`config.mk`:
```
export PLATFORM = asap7
export DESIGN_NAME = panel_scan_ctrl
export DESIGN_NICKNAME = d
export VERILOG_FILES = /design/src/rtl/panel_pkg.sv /design/src/rtl/panel_col_shifter.sv /design/src/rtl/panel_scan_ctrl.sv
export SDC_FILE = /design/constraint.sdc
export NUM_CORES = 1
export LEC_CHECK = 0
export ABC_AREA = 1
export CAP_MARGIN = 20
export CORE_MARGIN = 1.5
export CORE_UTILIZATION = 42
export CORNER = TC
export DETAILED_ROUTE_END_ITERATION = 6
export DONT_BUFFER_PORTS = 1
export PLACE_DENSITY = 0.62
export SETUP_SLACK_MARGIN = 2.0
export SLEW_MARGIN = 10
export SYNTH_ARGS = -nofsm -noshare
export SYNTH_HDL_FRONTEND = slang
export SYNTH_SLANG_ARGS = --single-unit
```
`constraint.sdc`:
```
# times in ps, capacitances in fF
create_clock -name clk -period 320 [get_ports clk]
set_input_delay 48 -clock clk [delete_from_list [all_inputs] [get_ports clk]]
set_output_delay 48 -clock clk [all_outputs]
set_load 1 [all_outputs]
```
`src/rtl/panel_pkg.sv`:
```
// Shared types and constants for the LED panel row-scan controller.
package panel_pkg;

  typedef enum logic [2:0] {IDLE, SHIFT, LATCH, DISPLAY, BLANK} scan_state_t;

  localparam int PANEL_COLS      = 32;
  localparam int PANEL_ROW_PAIRS = 8;

  // Bit positions of each colour inside pix_rgb / rgb.
  localparam int RGB_R1 = 5;
  localparam int RGB_G1 = 4;
  localparam int RGB_B1 = 3;
  localparam int RGB_R2 = 2;
  localparam int RGB_G2 = 1;
  localparam int RGB_B2 = 0;

endpackage

```
`src/rtl/panel_col_shifter.sv`:
```
// Column shifter for one row pair: walks the columns in 2-cycle slots, fetches
// pixels and drives rgb/outclk; one trailing slot clocks out the last column.
module panel_col_shifter
  import panel_pkg::*;
#(
  parameter int COLS  = PANEL_COLS,
  parameter int ROW_W = 3
) (
  input  logic                             clk,
  input  logic                             reset,
  input  logic                             start,
  input  logic [ROW_W-1:0]                 row,
  input  logic [5:0]                       pix_rgb,
  output logic                             done,
  output logic [ROW_W+$clog2(COLS)-1:0]    pix_addr,
  output logic [5:0]                       rgb,
  output logic                             outclk
);

  localparam int COL_W = $clog2(COLS);
  localparam int CNT_W = COL_W + 1;
  localparam logic [CNT_W-1:0] LAST = CNT_W'(COLS);

  logic [CNT_W-1:0] col;
  logic             phase;
  logic             busy;

  always_ff @(posedge clk or posedge reset) begin
    if (reset) begin
      col    <= '0;
      phase  <= 1'b0;
      busy   <= 1'b0;
      rgb    <= '0;
      outclk <= 1'b0;
    end else if (start) begin
      col    <= '0;
      phase  <= 1'b0;
      busy   <= 1'b1;
      outclk <= 1'b0;
    end else if (busy) begin
      if (!phase) begin
        phase  <= 1'b1;
        // Slot 0 has no previous column to clock, so no edge there.
        outclk <= (col != '0);
      end else begin
        phase  <= 1'b0;
        outclk <= 1'b0;
        if (col < LAST) rgb <= pix_rgb;
        if (col == LAST) busy <= 1'b0;
        else             col  <= col + 1'b1;
      end
    end
  end

  assign done     = busy && phase && (col == LAST);
  assign pix_addr = {row, col[COL_W-1:0]};

endmodule

```
`src/rtl/panel_scan_ctrl.sv`:
```
// Row-scan sequencer for the 32x16 1/8-scan RGB panel: shift, latch, display, blank.
// Optional PANEL_BRIGHT_EN adds a 4-bit bright input that trims the lit part of DISPLAY.
module panel_scan_ctrl
  import panel_pkg::*;
#(
  parameter int COLS      = PANEL_COLS,
  parameter int ROW_PAIRS = PANEL_ROW_PAIRS,
  parameter int ON_CYC    = 256,
  parameter int BLANK_CYC = 4
) (
  input  logic                                       clk,
  input  logic                                       reset,
`ifdef PANEL_BRIGHT_EN
  input  logic [3:0]                                 bright,
`endif
  input  logic                                       en,
  input  logic                                       mode,
  output logic                                       mode_sel,
  output logic [$clog2(ROW_PAIRS)+$clog2(COLS)-1:0]  pix_addr,
  input  logic [5:0]                                 pix_rgb,
  output logic [5:0]                                 rgb,
  output logic                                       outclk,
  output logic                                       lat,
  output logic                                       oe,
  output logic [$clog2(ROW_PAIRS)-1:0]               abc,
  output logic                                       frame_start
);

  localparam int ROW_W = $clog2(ROW_PAIRS);
  localparam int MAXD  = (ON_CYC > BLANK_CYC) ? ON_CYC : BLANK_CYC;
  localparam int DW    = $clog2(MAXD + 1);
  localparam logic [DW-1:0]    ON_LAST    = DW'(ON_CYC - 1);
  localparam logic [DW-1:0]    BLANK_LAST = DW'(BLANK_CYC - 1);
  localparam logic [ROW_W-1:0] ROW_LAST   = ROW_W'(ROW_PAIRS - 1);

  scan_state_t      state, state_d;
  logic [ROW_W-1:0] row, row_d, abc_d;
  logic [DW-1:0]    dwell, dwell_d;
  logic             lat_d, oe_d, frame_start_d, mode_sel_d;
  logic             shift_start, shift_done;

`ifdef PANEL_BRIGHT_EN
  logic [3:0]    bright_q;
  logic [DW-1:0] on_len;

  function automatic logic [DW-1:0] on_cycles(input logic [3:0] b);
    int unsigned n;
    n = ((int'(b) + 1) * ON_CYC) / 16;
    return DW'(n);
  endfunction

  // The first DISPLAY cycle is decided during LATCH, before bright_q is loaded.
  assign on_len = on_cycles((state == LATCH) ? bright : bright_q);

  always_ff @(posedge clk or posedge reset) begin
    if (reset)               bright_q <= '0;
    else if (state == LATCH) bright_q <= bright;
  end
`endif

  panel_col_shifter #(
    .COLS  (COLS),
    .ROW_W (ROW_W)
  ) u_shifter (
    .clk      (clk),
    .reset    (reset),
    .start    (shift_start),
    .row      (row),
    .pix_rgb  (pix_rgb),
    .done     (shift_done),
    .pix_addr (pix_addr),
    .rgb      (rgb),
    .outclk   (outclk)
  );

  always_comb begin
    state_d       = state;
    row_d         = row;
    dwell_d       = dwell;
    abc_d         = abc;
    lat_d         = 1'b0;
    oe_d          = 1'b1;
    frame_start_d = 1'b0;
    mode_sel_d    = mode_sel;
    shift_start   = 1'b0;
    case (state)
      IDLE: begin
        if (en) begin
          state_d       = SHIFT;
          row_d         = '0;
          shift_start   = 1'b1;
          frame_start_d = 1'b1;
          mode_sel_d    = mode;
        end
      end
      SHIFT: begin
        if (shift_done) begin
          state_d = LATCH;
          lat_d   = 1'b1;
          abc_d   = row;
        end
      end
      LATCH: begin
        state_d = DISPLAY;
        dwell_d = '0;
      end
      DISPLAY: begin
        if (dwell == ON_LAST) begin
          state_d = BLANK;
          dwell_d = '0;
        end else begin
          dwell_d = dwell + 1'b1;
        end
      end
      BLANK: begin
        if (dwell == BLANK_LAST) begin
          dwell_d = '0;
          if (en) begin
            state_d     = SHIFT;
            shift_start = 1'b1;
            row_d       = (row == ROW_LAST) ? '0 : row + 1'b1;
            // Mode only switches between frames so sources never tear.
            if (row == ROW_LAST) begin
              frame_start_d = 1'b1;
              mode_sel_d    = mode;
            end
          end else begin
            state_d = IDLE;
            row_d   = '0;
          end
        end else begin
          dwell_d = dwell + 1'b1;
        end
      end
      default: state_d = IDLE;
    endcase
    if (state_d == DISPLAY) begin
`ifdef PANEL_BRIGHT_EN
      oe_d = (dwell_d >= on_len);
`else
      oe_d = 1'b0;
`endif
    end
  end

  always_ff @(posedge clk or posedge reset) begin
    if (reset) begin
      state       <= IDLE;
      row         <= '0;
      dwell       <= '0;
      abc         <= '0;
      lat         <= 1'b0;
      oe          <= 1'b1;
      frame_start <= 1'b0;
      mode_sel    <= 1'b0;
    end else begin
      state       <= state_d;
      row         <= row_d;
      dwell       <= dwell_d;
      abc         <= abc_d;
      lat         <= lat_d;
      oe          <= oe_d;
      frame_start <= frame_start_d;
      mode_sel    <= mode_sel_d;
    end
  end

endmodule

```
# --- Word-level counts from Yosys, hierarchy flattened ---
# Index checks and enable logic that the tools add are counted.
word_totals:
  ff_bits: 37
  latch_bits: 0
  ramBits: 0
  rom_bits: 0
  input_bits: 10
  out_inout_bits: 22
  word_cells: 88
  memories: 0
op_classes:
  addsub: 3
  multipliers: 0
  div: 0
  order_cmp: 1
  n_eq_ne: 14
  shifts: 0
  mux: 43
  bitwise: 1
  n_reduce_logical: 13
ops:
  columns: ["cell", "count"]
  rows:
  - ["one-hot mux 9 bit (3 select lines)", 1]
  - ["two-way mux 3 bit", 8]
  - ["two-way mux 6 bit", 4]
  - ["two-way mux 1 bit", 23]
  - ["two-way mux 9 bit", 2]
  - ["one-hot mux 3 bit (5 select lines)", 1]
  - ["inequality test 2 bit (second input constant)", 5]
  - ["adder 9 x 1 -> 9 bit (second input constant)", 1]
  - ["equality test 3 x 2 -> 1 bit (second input constant)", 3]
  - ["equality test 9 x 2 -> 1 bit (second input constant)", 1]
  - ["equality test 9 x 8 -> 1 bit (second input constant)", 1]
  - ["adder 6 x 1 -> 6 bit (second input constant)", 1]
  - ["equality test 3 bit (second input constant)", 2]
  - ["equality test 6 bit (second input constant)", 1]
  - ["< comparator 6 bit (second input constant)", 1]
  - ["one-hot mux 1 bit (2 select lines)", 3]
  - ["one-hot mux 3 bit (2 select lines)", 1]
  - ["AND reduction 3 bit", 2]
  - ["nonzero test 2 bit", 3]
  - ["nonzero test 6 bit", 1]
  - ["AND reduction 5 bit", 1]
  - ["AND reduction 4 bit", 1]
  - ["adder 3 x 1 -> 3 bit (second input constant)", 1]
  - ["equality test 3 x 1 -> 1 bit (second input constant)", 1]
  - ["other kinds (5)", 6]

# --- Logic depth before layout (Yosys ltp) ---
# Gate-level depths: netlist (run 1).
logic_depth:
  word_depth: 6
  ltp_mapped: 8

# --- By module ---
# Synthesis (run 1) repeated with hierarchy kept, for this count alone.
hier_totals:
  hier_cells: 245
  area_unflattened_um2: 33.111
modules_own_cells:
  columns: ["module", "instances", "cells_each", "area_per_inst_um2", "seq_area_each_um2"]
  rows:
  - ["panel_scan_ctrl", 1, 141, 19.566, 8.340]
  - ["panel_col_shifter", 1, 104, 13.545, 5.686]

# --- Worst setup path before layout (run 1) ---
# OpenSTA, ideal clock, no wires.
synth_timing:
  path_kind: "reg-to-reg"
  startpoint: "register dwell[0]"
  endpoint: "register dwell[6]"
  setup_time_ps: 27.8
  arrival_time_ps: 232.0
  required_time_ps: 292.2
  path_slack_ps: 60.2
  stages_incl_launch_ff: 7
  period_less_slack_ps: 259.8
  cell_sequence: "DFFASRHQNx1 NOR2x2 INVx1 NOR3x1 AOI21x1 NOR2x2 AOI22x1"
synth_via:
  elab_chain_len: 3
  word_cells_on_any_way: 6
synth_rtl:
  columns: ["element", "line_no", "source"]
  rows:
  - ["start, declared", "panel_scan_ctrl.sv:38", "logic [DW-1:0] dwell, dwell_d;"]
  - ["start signal, assigned", "panel_scan_ctrl.sv:159", "dwell <= dwell_d;"]
  - ["adder 9 x 1 -> 9 bit (tied with other cells)", "panel_scan_ctrl.sv:112, panel_scan_ctrl.sv:132", null]
  - ["two-way mux 9 bit (on tied branches)", "panel_scan_ctrl.sv:116, panel_scan_ctrl.sv:108", null]
  - ["one-hot mux 9 bit (3 select lines) *", "panel_scan_ctrl.sv:86", "case (state)"]
# Mark *: on every way between the ends. The rest lies on a longest branch, timed or not.
# A chain may end at the register's enable or synchronous reset.

# --- Worst setup path after layout (run 1) ---
layout_timing:
  startpoint: "register dwell[7]"
  endpoint: "register u_shifter.col[0]"
layout_via:
  elab_chain_len: 5
  word_cells_on_any_way: 8
layout_rtl:
  columns: ["element", "line_no", "source"]
  rows:
  - ["equality test 9 x 2 -> 1 bit *", "panel_scan_ctrl.sv:116", "if (dwell == BLANK_LAST) begin"]
  - ["two-way mux 1 bit *", "panel_scan_ctrl.sv:116", null]
  - ["one-hot mux 1 bit (2 select lines) *", "panel_scan_ctrl.sv:86", null]
  - ["inequality test 2 bit (no source line) or nonzero test 2 bit (tied branches)", null, null]
  - ["AND reduction 3 bit (no source line)", null, null]
  - ["end signal, assigned", "panel_col_shifter.sv:50", "else col <= col + 1'b1;"]
  - ["end, declared", "panel_col_shifter.sv:24", "logic [CNT_W-1:0] col;"]
# Marks and branches as above.

==> impl_metrics.toml, run 1 <==
[sta]
setup_tns_ps = 0
slew_viol_final = 0
tightest_slew_ps = 120.8
timing.final.crit_share_pct = 89.36
max_slew_margin_pct = 62.25
rsz0062_at_grt = "false"
hold_violations = 0
finalCriticalPeriod_ps = 286.0
hold_ws_ps = 9.801
setup_viol = 0
skew_ps = 4.570
max_freq_ghz = 3.497

[power]
irDropWorstVdd_v = 0.003648
switching_power_mw = 0.2092
switching_share_pct = 42.40
pwr-share-clk_pct = 18.2
power.internal_mw = 0.2842
seq_power_share_pct = 39.6
power_density_mw_per_mm2 = 13080
power.total_mw = 0.4934
combPwrFrac_pct = 42.2
power.leakage_nw = 25.50

[global_route]
track_usage_pct = 5.005
grt_start_max_net_pins = 26
grt_pass1_vias = 1889
grt_pass1_wl_microns = 896
grt_overflow_total = 0

[place]
placed_area_sq_um = 36.30
place_congestion = 0.5318
portBuffers = 0
hpwl_microns = 422.4

[route]
drt_iter0_markers = 57
wl_m2_microns = 216
ant_nets = 0
wl_m4_microns = 45
dr.max_layer_used = "M5"
routedWlPerCell_microns = 1.504
drc_errors = 0
vias = 1985
vias_per_cell = 5.560
wl_m3_microns = 256
routed_wl_microns = 537
drt_pre_antenna_iters = 3

[finish]
fill_cells = 415
multi_input_area_sq_um = 16.14
num_antenna_cells = 0
fin_nets = 302
final_cell_area_sq_um = 37.73
area_growth_pct = 13.61
seqCellArea_sq_um = 14.03
drive_above_1_share_pct = 17.41

[cts]
cts_resized = 0
clkSlewWorstSetupHoldPaths_ps = 34
cts_htree_levels = 2
cts_tree = "done"
clk_latency_ps = 53
cts_buffer_depth = 2
cts_buffers = 5
cts_root_buf = "BUFx2"
clock_sinks = 37

[die]
die_x_microns = 11.89
fp-row-count = 32
start_util_pct = 43.41
die_h_microns = 11.89
num_io_pins = 32
core_sq_um = 76.52
dieArea_sq_um = 141.4

[worst_setup_path]
crit_required_ps = 356
crit_type = "reg2reg"
cp_max_fo = 9
critPathCaptureType = "flip-flop"
reg2reg_depth = 6
start_kind = "flip-flop"
crit_arrival_ps = 322

[hold_path]
holdCritPathClass = "in2reg"
worstHoldPathCells = 3

[run]
cap_violations = 0

[yosys]
synth_area_sq_um = 33.21
synthCells = 247
yosys_warnings = 1
synthSimpleGateAreaFrac_pct = 29.46
synth.distinct_cells = 27
synth_comb_area_leader = "simple AND/OR/NAND/NOR gates"
synth_compound_area_share_pct = 15.28
synthAdderAreaFrac_pct = 0
synthXorXnorAreaFrac_pct = 3.863
ys_seq_area_share_pct = 42.23
synth_seq_cells = 37
syn_avg_cell_area_sq_um = 0.1345

[outcome]
status = "completed"
synthesized netlist by cell type, drive strengths merged:
library cell,n,share of area (%)
NAND3,3,1.8
INV,51,7.3
NAND2,48,13
XOR2,5,2.4
OAI21,21,7.4
NOR2,32,9.5
AND3,3,0.88
BUF,8,1.8
NOR3,3,1.4
OR4,2,0.61
OAI22,4,1.8
XNOR2,3,1.4
AOI21,10,3.5
TIEHI,1,0.13
AND2,2,0.53
DFFASRHQN,37,42
OR3,5,1.3
OA21,2,0.61
AO21,6,1.6
AOI22,1,0.44
metal layers:
| layer | track usage, % | up-vias |
|---|---|---|
| M6 | 0 | 0 |
| M3 | 9.817 | 68 |
| M4 | 2.072 | 18 |
| M7 | 0 | - |
| M5 | 1.512 | 0 |
| M2 | 11.09 | 1100 |
| M1 | - | 799 |
state kept, by name (all words and copies together), names as in the netlist:
register	flops
u_shifter.outclk	1
frame_start	1
dwell	9
state	3
u_shifter.busy	1
u_shifter.rgb	6
u_shifter.col	6
mode_sel	1
u_shifter.phase	1
row	3
lat	1
abc	3
oe	1
stage by stage:
step	std cells	utilization, %	worst slack, ps
6_report	357	49.31	34.04
5_1_grt	357	49.31	24.34
4_1_cts	357	49.31	33.70
2_1_floorplan	283	-	60.16
3_5_place_dp	341	47.45	40.53
3_3_place_gp	341	47.45	41.76
kinds of logic after synthesis:
family,after synthesis
and+or+nand+nor,98
buffers and inverters,59
AOI/OAI and AO/OA,44
DFF,37
xor gates and xnor gates,8
other,1
final timing paths:
kind / to / slack [ps] / start
setup / recovery: u_shifter.col[0] / 34 / dwell[7]
hold / removal: u_shifter.rgb[2] / 10 / pix_rgb[2]
setup reg to reg: u_shifter.col[0] / 34 / dwell[7]
hold reg to reg: dwell[1] / 67 / dwell[1]
max in group asynchronous: oe / 205 / reset
min in group asynchronous: state[2] / 16 / reset
critical path, cell delays in order (launching register included):
cell	delay, ps
DFFASRHQNx1	85
NAND2x1	32
NOR2x2	22
NAND3x2	23
AOI21x1	46
INVx5	26
AND3x2	32
repair_timing:
action | 4_1_cts | 5_1_grt
setup buffers | 0 | 0
endpoints found under the hold margin | 15 | 0
hold buffers | 8 | 0
power groups by stage:
stage	clock network, mW	logic, mW	registers (mW)
final	0.0896	0.208	0.195
after CTS	0.0923	0.211	0.196
after floorplan	0	0.197	0.196
after global placement	0	0.207	0.199
after global routing	0.0963	0.224	0.198
after detailed placement	0	0.208	0.200
placed cells by master (no fill, tap or decap), drive strengths merged, types with 4 or more instances in the layout:
cell type | synthesis | final
OAI21 | 21 | 21
AO21 | 6 | 6
NAND2 | 48 | 48
BUF | 8 | 18
DFFASRHQN | 37 | 37
NOR2 | 32 | 32
TIEHI | 1 | 37
AOI21 | 10 | 10
OAI22 | 4 | 4
XOR2 | 5 | 5
OR3 | 5 | 5
INV | 51 | 51
layout make-up:
type / count / area share [%]
repair buffers: 10 / 2.164
well taps: 64 / 4.946
inverters: 51 / 6.414
multi-input cells: 150 / 42.77
tie cells: 37 / 4.289
clock buffers: 8 / 2.241
flip-flops and latches: 37 / 37.17
Note: power is estimated with default switching activity, not from simulation.
==> run 2: changes to the inputs <==
--- a/config.mk
+++ b/config.mk
@@ -7,7 +7,7 @@
 export LEC_CHECK = 0
 export ABC_AREA = 1
 export CAP_MARGIN = 20
-export CORE_MARGIN = 1.5
+export CORE_MARGIN = 2.5
 export CORE_UTILIZATION = 42
 export CORNER = TC
 export DETAILED_ROUTE_END_ITERATION = 6
==> run 2 against run 1 <==
Effect of this change:
- sequential share of layout area is 0.22 points higher
- cell count stayed put
- global-route usage is 1.4 points lower
- via count is 0.45% higher
- routed wire length is 5.8% higher
- first-iteration DRC count is 16% lower
- largest power group unchanged
- clock power is 14% lower
- highest routed layer unchanged
- die area is 36% higher
- critical endpoint unchanged
==> impl_metrics.toml, run 2 (same netlist as run 1, synthesis figures left out) <==
[finish]
drive_above_1_share_pct = 17.41
fin_nets = 302
seqCellArea_sq_um = 14.03
fill_cells = 426
largest_reg_flops = 9
area_growth_pct = 12.95
top_regs = "dwell (9), u_shifter.col (6), u_shifter.rgb (6)"
final_cell_mix = "NAND2x1 (44), INVx1 (43), DFFASRHQNx1 (37), TIEHIx1 (37), NOR2x1 (26)"
final_common_cell = "NAND2x1"
multi_input_area_sq_um = 16.14
final_cell_area_sq_um = 37.51
num_antenna_cells = 0
fin_util_pct = 49.33
top_register = "dwell"

[route]
vias_per_cell = 5.585
vias = 1994
ant_nets = 0
wl_m4_microns = 47
dr.max_layer_used = "M5"
wl_m2_microns = 230
drt_iter0_markers = 48
drc_errors = 0
drt_pre_antenna_iters = 2
routed_wl_microns = 568
routedWlPerCell_microns = 1.591
wl_m3_microns = 267

[power]
power_density_mw_per_mm2 = 12810
irDropWorstVdd_v = 0.003697
power.leakage_nw = 25.10
power.total_mw = 0.4804

[sta]
final.setup.worst_slack_ps = 35.93
max_slew_margin_pct = 64.67
hold_violations = 0
tightest_slew_ps = 113.1
timing.final.crit_share_pct = 88.77
rsz0062_at_grt = "false"
skew_ps = 5.203
setup_viol = 0
slew_viol_final = 0
setup_tns_ps = 0
max_freq_ghz = 3.520
finalCriticalPeriod_ps = 284.1

[hold_path]
hold_start = "pix_rgb[2]"
holdPathEnd = "u_shifter.rgb[2]"
worstHoldPathCells = 3
holdCritPathClass = "in2reg"

[cts]
cts_buffer_depth = 2
cts_root_buf = "BUFx2"
cts_setup_buffers = 0
clkSlewWorstSetupHoldPaths_ps = 36
clk_latency_ps = 53
cts_buffers = 5
cts_htree_levels = 2
clock_sinks = 37
cts_tree = "done"

[place]
place_congestion = 0.5498
hpwl_microns = 452.4
placed_area_sq_um = 36.25
portBuffers = 0
preCtsSetupSlack_ps = 40.01

[worst_setup_path]
start_kind = "flip-flop"
crit_type = "reg2reg"
critPathCaptureType = "flip-flop"
crit_chain = "NAND2x2, NOR2x2, NAND3x2, AOI21x1, INVx5, AND3x2"
crit_arrival_ps = 322
reg2reg_to = "u_shifter.col[0]"
r2r_slack_ps = 36
cp_slowest_cell = "DFFASRHQNx1"
reg2reg_depth = 6
cp_max_fo = 9
worstReg2RegStart = "dwell[3]"
critical-path-max-stage-delay_ps = 90
crit_required_ps = 358
crit_start = "dwell[3]"

[die]
die_x_microns = 13.89
die_h_microns = 13.89
num_io_pins = 32
fp-row-count = 32
core_sq_um = 76.05
start_util_pct = 43.67
dieArea_sq_um = 193.0

[outcome]
status = "completed"

[run]
cap_violations = 0

[global_route]
track_usage_pct = 3.645
grt_start_max_net_pins = 28
grt_pass1_vias = 1894
grt_overflow_total = 0
grt_pass1_wl_microns = 918
## run 2: routing by layer
metal,global-route usage [%],vias up
M7,0,-
M6,0,0
M5,1.139,0
M4,1.810,24
M3,6.880,79
M2,7.993,1092
M1,-,799
## run 2: layout make-up
class | instances | share of cell area [%]
inverters | 51 | 6.452
tie cells | 37 | 4.314
multi-input cells | 150 | 43.02
clock buffers | 7 | 1.632
flip-flops and latches | 37 | 37.39
clock inverters | 1 | 0.1943
well taps | 64 | 4.975
repair buffers | 10 | 2.021
## run 2: worst max-delay path by stage
stage and to:
5_1_grt u_shifter.col[3], 4_1_cts u_shifter.col[0], 3_3_place_gp u_shifter.col[0], 3_5_place_dp u_shifter.col[0]
2_1_floorplan dwell[6], 6_report u_shifter.col[0]
## run 2: worst max-delay path, delay by kind of cell, from the launching register on
family | cells | cell delay [ps]
compound gates | 1 | 46
buf+inv | 1 | 26
flops | 1 | 90
simple gates | 4 | 105
## run 2: report_power, final
group / total (mW) / switching [mW] / leakage, nW / internal (mW)
sequential: 0.195 / 0.0327 / 5.94 / 0.163
clock: 0.0771 / 0.0464 / 0.725 / 0.0307
combinational: 0.208 / 0.132 / 18.4 / 0.0761
## run 2: stage by stage
stage          hold slack (ps)  instances
2_1_floorplan            54.10        283
3_3_place_gp             54.52        341
3_5_place_dp             54.93        341
4_1_cts                  7.597        357
5_1_grt                  5.506        357
6_report                 8.144        357
## run 2: what timing repair did
item                                   CTS  global route
endpoints found under the hold margin   16             0
gates resized for setup                  0             0
hold buffers                             8             0
